$ cat config.mk
export PLATFORM = ihp-sg13g2
export DESIGN_NAME = bmu_arbiter
export DESIGN_NICKNAME = d
export VERILOG_FILES = /design/src/rtl/bmu_arbiter.sv
export SDC_FILE = /design/constraint.sdc
export NUM_CORES = 1
export LEC_CHECK = 0
export ABC_CLOCK_PERIOD_IN_PS = 1200
export BUFFER_PORTS_ARGS = -buffer_cell sg13g2_buf_2
export CORE_ASPECT_RATIO = 0.7
export CORE_MARGIN = 18
export CORE_UTILIZATION = 44
export CTS_BUF_LIST = sg13g2_buf_4
export DETAILED_ROUTE_END_ITERATION = 6
export PLACE_DENSITY = 0.77
export SLEW_MARGIN = 20
export SYNTH_ARGS = -nofsm -noshare
export SYNTH_HDL_FRONTEND = slang
export SYNTH_SLANG_ARGS = --single-unit
$ cat constraint.sdc
create_clock -name clk -period 1.2 [get_ports clk]
set_clock_uncertainty 0.1 [all_clocks]
set_input_delay 0.06 -clock clk [delete_from_list [all_inputs] [get_ports clk]]
set_output_delay 0.06 -clock clk [all_outputs]
set_load 0.02 [all_outputs]
$ cat src/rtl/bmu_arbiter.sv
// bmu_arbiter: round-robin sequencer sharing one BMU between NUM_REQ requesters.
// One operation in flight: IDLE (grant/latch) -> ISSUE (validIn pulse) ->
// WAIT (BMU_LAT cycles) -> RESP (hold tagged response until rspReady).
//
// Ports:
//   clk, rstL                 clock, async active-low reset
//   reqValid/reqReady         per-requester handshake (reqReady one-hot or 0)
//   reqAp/reqA/reqB/reqCsr*   per-requester operands, requester i in slice i
//   bmuValidIn, bmu*          BMU issue strobe and operands (0 outside ISSUE/WAIT)
//   bmuResultFf, bmuError     BMU result, sampled BMU_LAT cycles after issue
//   rspValid/rspReady, rsp*   tagged response to the owning requester
//   errCount                  saturating count of error responses delivered
//   busy                      FSM not in IDLE
//
// Optional build macro: BMU_ARB_HIPRI_EN gives requester 0 fixed top priority;
// requesters 1..NUM_REQ-1 stay round-robin among themselves.
module bmu_arbiter #(
  parameter int NUM_REQ = 4,
  parameter int ID_W    = 2,
  parameter int AP_W    = 42,
  parameter int BMU_LAT = 1
) (
  input  logic                    clk,
  input  logic                    rstL,
  input  logic [NUM_REQ-1:0]      reqValid,
  output logic [NUM_REQ-1:0]      reqReady,
  input  logic [NUM_REQ*AP_W-1:0] reqAp,
  input  logic [NUM_REQ*32-1:0]   reqA,
  input  logic [NUM_REQ*32-1:0]   reqB,
  input  logic [NUM_REQ-1:0]      reqCsrRen,
  input  logic [NUM_REQ*32-1:0]   reqCsrRdata,
  output logic                    bmuValidIn,
  output logic [AP_W-1:0]         bmuAp,
  output logic [31:0]             bmuA,
  output logic [31:0]             bmuB,
  output logic                    bmuCsrRen,
  output logic [31:0]             bmuCsrRdata,
  input  logic [31:0]             bmuResultFf,
  input  logic                    bmuError,
  output logic                    rspValid,
  input  logic                    rspReady,
  output logic [ID_W-1:0]         rspId,
  output logic [31:0]             rspResult,
  output logic                    rspError,
  output logic [15:0]             errCount,
  output logic                    busy
);

  localparam int CNT_W = 3;

  typedef enum logic [1:0] {IDLE, ISSUE, WAIT, RESP} state_e;

  state_e            state_q, state_d;
  logic [CNT_W-1:0]  cnt_q, cnt_d;
  logic [ID_W-1:0]   rr_q;
  logic [ID_W-1:0]   id_q;
  logic [AP_W-1:0]   ap_q;
  logic [31:0]       a_q, b_q, rdata_q, res_q;
  logic              ren_q, err_q;
  logic [15:0]       err_cnt_q;

  logic              win_vld;
  logic [ID_W-1:0]   win_idx;
  logic              op_drv;
  logic              rsp_hs;

  // Winner search starts at rr_q and wraps; first valid requester wins.
  always_comb begin : p_win
    logic [ID_W-1:0] idx;
    win_vld = 1'b0;
    win_idx = '0;
    idx     = '0;
    for (int k = 0; k < NUM_REQ; k++) begin
      idx = ID_W'((int'(rr_q) + k) % NUM_REQ);
`ifdef BMU_ARB_HIPRI_EN
      if (!win_vld && idx != '0 && reqValid[idx]) begin
`else
      if (!win_vld && reqValid[idx]) begin
`endif
        win_vld = 1'b1;
        win_idx = idx;
      end
    end
`ifdef BMU_ARB_HIPRI_EN
    // Requester 0 overrides the round-robin result.
    if (reqValid[0]) begin
      win_vld = 1'b1;
      win_idx = '0;
    end
`endif
  end

  always_comb begin
    state_d = state_q;
    cnt_d   = cnt_q;
    case (state_q)
      IDLE:    if (win_vld) state_d = ISSUE;
      ISSUE: begin
        state_d = WAIT;
        cnt_d   = CNT_W'(BMU_LAT - 1);
      end
      WAIT: begin
        if (cnt_q == '0) state_d = RESP;
        else             cnt_d   = cnt_q - CNT_W'(1);
      end
      RESP:    if (rspReady) state_d = IDLE;
      default: state_d = IDLE;
    endcase
  end

  assign rsp_hs = (state_q == RESP) && rspReady;

  always_ff @(posedge clk or negedge rstL) begin
    if (!rstL) begin
      state_q   <= IDLE;
      cnt_q     <= '0;
      rr_q      <= '0;
      id_q      <= '0;
      ap_q      <= '0;
      a_q       <= '0;
      b_q       <= '0;
      ren_q     <= 1'b0;
      rdata_q   <= '0;
      res_q     <= '0;
      err_q     <= 1'b0;
      err_cnt_q <= '0;
    end else begin
      state_q <= state_d;
      cnt_q   <= cnt_d;
      if (state_q == IDLE && win_vld) begin
        id_q    <= win_idx;
        ap_q    <= reqAp[win_idx*AP_W +: AP_W];
        a_q     <= reqA[win_idx*32 +: 32];
        b_q     <= reqB[win_idx*32 +: 32];
        ren_q   <= reqCsrRen[win_idx];
        rdata_q <= reqCsrRdata[win_idx*32 +: 32];
      end
      if (state_q == WAIT && cnt_q == '0) begin
        res_q <= bmuResultFf;
        err_q <= bmuError;
      end
      if (rsp_hs) begin
`ifdef BMU_ARB_HIPRI_EN
        // Requester 0 grants leave the round-robin pointer untouched.
        if (id_q != '0)
`endif
          rr_q <= (id_q == ID_W'(NUM_REQ - 1)) ? '0 : id_q + ID_W'(1);
        if (err_q && err_cnt_q != 16'hFFFF) err_cnt_q <= err_cnt_q + 16'd1;
      end
    end
  end

  // Operands are visible only while the BMU owns them (ISSUE and WAIT).
  assign op_drv      = (state_q == ISSUE) || (state_q == WAIT);
  assign bmuValidIn  = (state_q == ISSUE);
  assign bmuAp       = op_drv ? ap_q    : '0;
  assign bmuA        = op_drv ? a_q     : '0;
  assign bmuB        = op_drv ? b_q     : '0;
  assign bmuCsrRen   = op_drv ? ren_q   : 1'b0;
  assign bmuCsrRdata = op_drv ? rdata_q : '0;

  assign reqReady  = (state_q == IDLE && win_vld) ? (NUM_REQ'(1) << win_idx) : '0;
  assign rspValid  = (state_q == RESP);
  assign rspId     = id_q;
  assign rspResult = res_q;
  assign rspError  = err_q;
  assign errCount  = err_cnt_q;
  assign busy      = (state_q != IDLE);

endmodule

==> results of run 1 <==
## cell families after synthesis
kind of cell,count (synthesis)
XOR/XNOR,12
AND/OR/NAND/NOR,349
buffers and inverters,456
AO/OA/AOI/OAI,587
multiplexers,34
flip-flops,197
## registers in the layout, summed over array words and instances, names as in the netlist
name and cells:
a_q 32, errCount 16, rr_q 2, rspResult 32
b_q 32, ap_q 42, rspId 2, ren_q 1
state_q 2, rspError 1, cnt_q 3, rdata_q 32
## tightest hold or removal path, stage by stage
cell and delay (ns):
buf_2 0.08, o21ai_1 0.14, buf_8 0.12, a22oi_1 0.09
## cell usage after synthesis, drive strengths merged (8+ instances only)
library cell  number  share of area [%]
mux2              34                2.6
nand3              8               0.30
nand2             13               0.39
and2             145                5.4
nor2b              9               0.34
and3             140                7.4
nor2               8               0.24
o21ai            152                5.7
a22oi            141                6.3
a221oi           141                8.5
dfrbpq           197                 40
inv              286                6.4
buf              170                8.8
a21oi            149                5.6
## metal layers
layer / up-vias / track usage [%] / share of wire (%)
Metal1: 9478 / - / -
Metal2: 12700 / 61.5 / 36
Metal3: 4789 / 35.3 / 36
Metal4: 660 / 15.0 / 27
Metal5: - / 0.404 / 2.1
## repair_timing
action / CTS / global route
hold buffers: 558 / 32
pin swaps: 186 / 155
gates cloned: 0 / 0
hold endpoints to repair: 182 / 32
gates resized for setup: 376 / 308
setup buffers: 81 / 58
endpoints found under the setup margin: 323 / 339
## how the worst max path moves through the flow
| stage | end | slack (ns) | cells past startpoint | startpoint |
|---|---|---|---|---|
| after floorplan | ap_q[26] | -0.04 | 9 | rr_q[0] |
| after global placement | b_q[14] | -0.46 | 8 | rr_q[1] |
| after detailed placement | b_q[20] | -0.68 | 11 | rr_q[0] |
| after CTS | reqReady[1] | -0.52 | 10 | rr_q[0] |
| after global routing | b_q[18] | -0.80 | 12 | rr_q[1] |
| final | errCount[6] | -0.80 | 8 | state_q[1] |
## power by group through the flow
| stage | registers [mW] | logic, mW | clock network [mW] |
|---|---|---|---|
| after floorplan | 14.0 | 11.7 | 0 |
| after global placement | 13.9 | 22.2 | 0 |
| after detailed placement | 13.9 | 22.6 | 0 |
| after CTS | 13.8 | 32.5 | 3.21 |
| final | 14.8 | 42.3 | 3.82 |
| after global routing | 14.8 | 42.6 | 3.87 |
## area by class of cell
class                   instances  area share [%]
clock inverters                 6          0.0627
inverters                     286            3.00
repair buffers               1896            55.5
multi-input cells             982            21.5
flip-flops and latches        197            18.5
clock buffers                  49            1.36
## per-stage QoR
step,hold slack (ns),setup WS (ns)
global route,-0.0367,-0.801
floorplan,0.0350,-0.0422
CTS,-0.128,-0.519
finish,-0.00989,-0.801
global placement,0.153,-0.463
detailed placement,0.156,-0.678
==> flow_summary.ini, run 1 <==
[outcome]
status = complete, but fails checks
violations = hold timing, fanout limit, setup timing

[yosys]
yosys.area_share.xor_xnor_pct = 0.721
syn_avg_cell_area_um2 = 14.8
synth_warnings = 1
synth_comb_area_leader = compound AO/OA/AOI/OAI gates
synth_cell_types = 31
synthMuxAreaShare_pct = 2.55
syn_area_um2 = 24200
synth_cells = 1635
ys_seq_area_share_pct = 39.9
synth-compound-area-share_pct = 26.3
syn-num-nets = 2231
ys_ff_latch = 197
yosys.area_share.simple_pct = 15.2
dominantRegCellSynth = dfrbpq_1

[setup_path]
endpoint_kind = register
worstPathBufferInverterCount = 3
crit_arrival_ns = 2.17
setup.worst_path.start_class = register
r2r-start = state_q[1]
path_common_cell = buf_1
crit_fanout = 4
path_cells = buf_1 > buf_1 > and4_2 > nand4_1 > buf_2 > nor3_2 > nand3_1 > xnor2_1
reg2regPathDepth = 8
ff2ff_setup_slack_ns = -0.80
required_ns = 1.37
cp_top_family = simple AND/OR/NAND/NOR gates
critPathKind = register to register
r2r-end = errCount[6]
slowest_stage = nand4_1
slowest_delay_ns = 0.30

[route]
route.metal3.wl_um = 66100
drc = 0
vias = 27600
viasPerCell = 8.09
drt-total-wl_um = 186000
wl_metal2_um = 66400
routedWlPerCell_um = 54.4
ant_nets = 0
dr.pass1.iters = 6
drt-initial-drc-count = 5041
wl_metal4_um = 49500

[power]
swShare_pct = 39.1
irDropWorstVdd_mv = 26.5
p_total_mw = 60.9
power.share.clock_pct = 6.3
pwr-share-seq_pct = 24.2
p_per_area_nw_per_um2 = 1170
power_frac_comb_pct = 69.5
switchingPower_mw = 23.8
p_leak_nw = 1050
intPower_mw = 37.1

[clock_tree]
numCtsBuffers = 49
tritoncts = done
path_clk_slew_ns = 0.07
cts_sinks = 197
clock-root-buffer = buf_4
cts_htree_levels = 5
worstSkewPairLatency_ns = 0.46
clk_path_buf_depth = 3

[global_routing]
grt_max_degree = 17
gr-total-overflow = 0
grt_antenna_before_repair = 0
grt_first_pass_wirelength_um = 217000
grt_usage_pct = 27.1
grt_pass1_vias = 23400

[hold_path]
whs_endpoint = b_q[2]
min_path_type = primary input to register
worstHoldStart = reqValid[0]
min_path_cells = 4

[sta]
drv_fanout = 1
max_slew_margin_pct = 83.1
fin_crit_ns = 2.00
hold_viol = 1
tightest_slew_ns = 0.424
period_share_pct = 167
finalSetupViolCount = 340
setup_ws_ns = -0.801
tns_ns = -179.41
drv_slew = 0
rsz0062_at_grt = true
clock.fmax_mhz = 500
whs_ns = -0.00989

[final_layout]
layout_common_cells = buf_2, dlygate4sd3_1, inv_1, buf_8, dfrbpq_1
area_growth_pct = 116
regArea_um2 = 9660
final_common_cell = buf_2
diodes = 0
postLayoutCoreUtil_pct = 96.6
drive_above_1_share_pct = 38.9
n_fill_cell = 540
design_area_um2 = 52100
nets = 4008
layout.cells.non_filler = 3416
multiInputGateArea_um2 = 11200

[floorplanning]
taps = 0
die_h_um = 232
fp.dieW_um = 316
ios = 793
coreArea_um2 = 53900
dieArea_um2 = 73400
rows = 51
initial_core_util_pct = 44.8

[placed_design]
place.gp.congestion = 0.658
dp_cells = 2678
dp.final_hpwl_um = 80200
place_area_um2 = 34600
portBuffers = 792

[flow_run]
drv_cap = 0
No activity file was read; power rests on OpenSTA's default activity.
==> run 2, diff against run 1 <==
ABC_CLOCK_PERIOD_IN_PS = 2400   (was 1200)
CORE_AREA = 18 18 255 258   (was default)
CORE_ASPECT_RATIO = default   (was 0.7)
CORE_MARGIN = default   (was 18)
CORE_UTILIZATION = default   (was 44)
DIE_AREA = 0 0 273 276   (was default)
PLACE_DENSITY = 0.73   (was 0.77)
clock period = 2.4 ns   (was 1.2 ns; I/O delays follow)
==> flow_summary.ini, run 2 (synthesis results as in run 1) <==
[sta]
max_slew_margin_pct = 81.9
period_share_pct = 97.7
finalSetupViolCount = 0
hold_viol = 0
tightest_slew_ns = 0.454
clock.fmax_mhz = 427
drv_fanout = 1
drv_slew = 0
fin_crit_ns = 2.34

[final_layout]
final_common_cell = buf_2
nets = 3762
layout_common_cells = buf_2, dlygate4sd3_1, inv_1, buf_1, dfrbpq_1
design_area_um2 = 41500
top_register = ap_q
area_growth_pct = 71.7
diodes = 0
largest_reg_flops = 42
layout.cells.non_filler = 3169
drive_above_1_share_pct = 28.4

[flow_run]
drv_cap = 0

[power]
p_per_area_nw_per_um2 = 515
p_leak_nw = 1430
irDropWorstVdd_mv = 9.72

[global_routing]
grt_pass1_vias = 20200
grt_max_degree = 17
gr-total-overflow = 0
grt_usage_pct = 19.6
grt_first_pass_wirelength_um = 167000
grt_antenna_before_repair = 0

[placed_design]
dp.final_hpwl_um = 75800
place_area_um2 = 31500
portBuffers = 792
dp_cells = 2551
place.gp.congestion = 0.652

[setup_path]
crit_fanout = 8
crit_arrival_ns = 2.53
required_ns = 2.58
setup.worst_path.start_class = register
endpoint_kind = register
critPathKind = register to register

[route]
vias = 22100
drt-total-wl_um = 126000
drt-initial-drc-count = 3074
routedWlPerCell_um = 39.9
drc = 0
ant_nets = 0
viasPerCell = 6.98
dr.pass1.iters = 5

[clock_tree]
numCtsBuffers = 49
path_clk_slew_ns = 0.05
tritoncts = done
clk_path_buf_depth = 3
worstSkewPairLatency_ns = 0.42
cts_htree_levels = 5
cts_sinks = 197
clock-root-buffer = buf_4

[floorplanning]
ios = 793
coreArea_um2 = 56400
rows = 63
initial_core_util_pct = 42.9
taps = 0
fp.dieW_um = 273
die_h_um = 276
dieArea_um2 = 75300

[hold_path]
min_path_type = primary input to register

[outcome]
status = complete, but fails checks
violations = fanout limit
[run 2: timing repair]
action | CTS | global route
setup buffers | 0 | 5
hold endpoints to repair | 178 | 18
hold buffers | 523 | 36
resized for setup | 0 | 26
endpoints found under the setup margin | 0 | 84
[run 2: final timing paths]
path                            endpoint  cells after the start  slack [ns]  startpoint
min in group asynchronous  rspResult[16]                      2        0.28        rstL
hold / removal                    a_q[5]                      5        0.06     reqA[5]
setup reg to reg                 a_q[22]                     11        0.06     rr_q[0]
max in group asynchronous       cnt_q[0]                      5        1.11        rstL
hold reg to reg                  rr_q[0]                      2        0.20     rr_q[0]
setup / recovery                 a_q[22]                     11        0.06     rr_q[0]
[run 2: final cells by class]
class                           instances  area (um2)
Timing Repair Buffer                 1650       18700
Fill cell                            2078       14800
Multi-Input combinational cell        982       10800
Sequential cell                       197        9650
Inverter                              286        1560
Clock buffer                           49         711
Clock inverter                          5        27.2
[run 2: where the power goes]
| group | total, mW | switching (mW) | internal, mW |
|---|---|---|---|
| combinational | 12.6 | 6.92 | 5.68 |
| sequential | 7.10 | 0.676 | 6.42 |
| clock | 1.67 | 0.914 | 0.758 |
| total | 21.4 | 8.51 | 12.9 |
[run 2: critical path, stage by stage (launching register included)]
cell and delay, ns:
dfrbpq_1 0.19, buf_2 0.11, and2_1 0.09, a221oi_1 0.22, buf_8 0.15, buf_1 0.16, buf_1 0.18, buf_1 0.21
and3_1 0.20, o21ai_1 0.11, dlygate4sd3_1 0.42, a22oi_1 0.09
[run 2: through the flow]
stage	util [%]	TNS [ns]	hold WS (ns)	power (mW)	worst slack (ns)
floorplan	-	0	0.0949	12.8	1.05
global placement	55.9	0	0.179	16.4	0.0648
detailed placement	55.9	0	0.185	16.6	0.0343
CTS	72.4	0	-0.0990	20.0	0.0145
global route	73.7	-0.147	0.0462	22.2	-0.0459
finish	73.7	0	0.0632	21.4	0.0556
[run 2: layer usage]
metal / global-route usage (%) / part of all wire (%) / vias up / wire length (um)
Metal4: 5.61 / 18 / 134 / 22100
Metal1: - / - / 8967 / -
Metal5: 0.0830 / 0.76 / - / 955
Metal3: 29.1 / 40 / 2582 / 51100
Metal2: 45.6 / 41 / 10400 / 52100
==> run 3, diff against run 2 <==
CELL_PAD_IN_SITES_DETAIL_PLACEMENT = 0   (was default)
CELL_PAD_IN_SITES_GLOBAL_PLACEMENT = 1   (was default)
CORE_AREA = default   (was 18 18 255 258)
CORE_ASPECT_RATIO = 0.7   (was default)
CORE_MARGIN = 18   (was default)
CORE_UTILIZATION = 38   (was default)
DIE_AREA = default   (was 0 0 273 276)
PLACE_DENSITY = 0.86   (was 0.73)
==> flow_summary.ini, run 3 (synthesis results as in run 1) <==
[power]
p_per_area_nw_per_um2 = 516
p_leak_nw = 1770
irDropWorstVdd_mv = 9.21

[clock_tree]
numCtsBuffers = 49
clk_path_buf_depth = 3
cts_sinks = 197
cts_htree_levels = 5
path_clk_slew_ns = 0.05
clock-root-buffer = buf_4
tritoncts = done
worstSkewPairLatency_ns = 0.42

[floorplanning]
taps = 0
coreArea_um2 = 62600
rows = 55
initial_core_util_pct = 38.6
ios = 793
fp.dieW_um = 337
die_h_um = 247
dieArea_um2 = 83400

[sta]
period_share_pct = 96.8
clock.fmax_mhz = 430
max_slew_margin_pct = 83.5
finalSetupViolCount = 0
setup_ws_ns = 0.0758
hold_viol = 0
drv_fanout = 1
fin_crit_ns = 2.32
tightest_slew_ns = 0.415
drv_slew = 0

[setup_path]
setup.worst_path.start_class = register
required_ns = 2.60
reg2regPathDepth = 11
endpoint_kind = register
crit_arrival_ns = 2.53
critPathKind = register to register
crit_fanout = 8

[placed_design]
dp_cells = 2554
portBuffers = 792
place.gp.congestion = 0.659
dp_slack_ns = 0.513
dp.final_hpwl_um = 80100

[flow_run]
drv_cap = 0

[final_layout]
multiInputGateArea_um2 = 10900
n_fill_cell = 2934
top_register = ap_q
area_growth_pct = 69.2
layout_common_cells = buf_2, dlygate4sd3_1, inv_1, buf_1, dfrbpq_1
diodes = 0
nets = 3724
regArea_um2 = 9650
final_common_cell = buf_2
largest_reg_flops = 42
layout.cells.non_filler = 3131
drive_above_1_share_pct = 29.4

[route]
drt-initial-drc-count = 1758
drt-total-wl_um = 107000
viasPerCell = 6.21
dr.pass1.iters = 7
ant_nets = 0
drc = 0
routedWlPerCell_um = 34.1
vias = 19400

[global_routing]
grt_antenna_before_repair = 0
grt_pass1_vias = 18900
grt_first_pass_wirelength_um = 151000
grt_max_degree = 17
gr-total-overflow = 0
grt_usage_pct = 15.9

[hold_path]
min_path_type = primary input to register
min_path_cells = 3

[outcome]
violations = fanout limit
status = complete, but fails checks
[run 3: cell count changes in the layout (fill, tap and decap cells not counted)]
cell           change
buf_4              +6
a21oi_1            -2
buf_1             -13
and3_1             -1
and3_2             +1
buf_8              -1
buf_2             +12
dlygate4sd3_1     -42
a21oi_2            +2
[run 3: metrics by stage]
step                hold slack (ns)  cell area (um2)  power [mW]  utilization [%]  setup TNS (ns)
finish                        0.154            40900        21.1             65.4               0
floorplan                    0.0949            24200        12.8                -               0
global route                 0.0888            40900        22.1             65.4        -0.00449
detailed placement            0.187            31500        16.7             50.4               0
global placement              0.183            31500        16.5             50.4               0
CTS                           0.108            40700        20.6             65.1               0
[run 3: what timing repair did]
action | CTS | global route
setup buffers | 0 | 6
endpoints found under the setup margin | 0 | 87
resized for setup | 0 | 37
hold buffers | 517 | 0
hold endpoints to repair | 182 | 0
[run 3: report_power, final]
group	switching, mW	total, mW	internal, mW
sequential	0.564	6.99	6.43
combinational	6.39	12.5	6.11
clock	0.859	1.62	0.757
total	7.82	21.1	13.3
[run 3: final timing paths]
kind | start | end | slack (ns)
min in group asynchronous | rstL | rdata_q[27] | 0.26
worst max-delay path | rr_q[0] | b_q[28] | 0.08
worst max register to register | rr_q[0] | b_q[28] | 0.08
worst min-delay path | rspReady | state_q[1] | 0.15
worst min register to register | ap_q[39] | ap_q[39] | 0.20
max in group asynchronous | rstL | ap_q[16] | 1.18
[run 3: worst max-delay path: stages, from the launching register on]
cell and delay [ns]:
dfrbpq_2 0.21, buf_2 0.11, nor2b_1 0.12, a22oi_1 0.10, o21ai_1 0.14, buf_4 0.14, buf_4 0.14, buf_2 0.12
a221oi_1 0.09, dlygate4sd3_1 0.44, a22oi_1 0.11, dlygate4sd3_1 0.41
[run 3: layer usage]
metal	wire (um)	global-route usage, %	vias to the layer above
Metal2	50700	38.0	9315
Metal3	47400	25.5	1211
Metal4	8520	1.54	31
Metal5	195	0	-
Metal1	-	-	8889
[run 3: layout make-up]
type	count	share of cell area, %
repair buffers	1612	44.3
multi-input cells	982	26.5
flip-flops and latches	197	23.6
inverters	286	3.81
clock buffers	49	1.74
clock inverters	5	0.0665
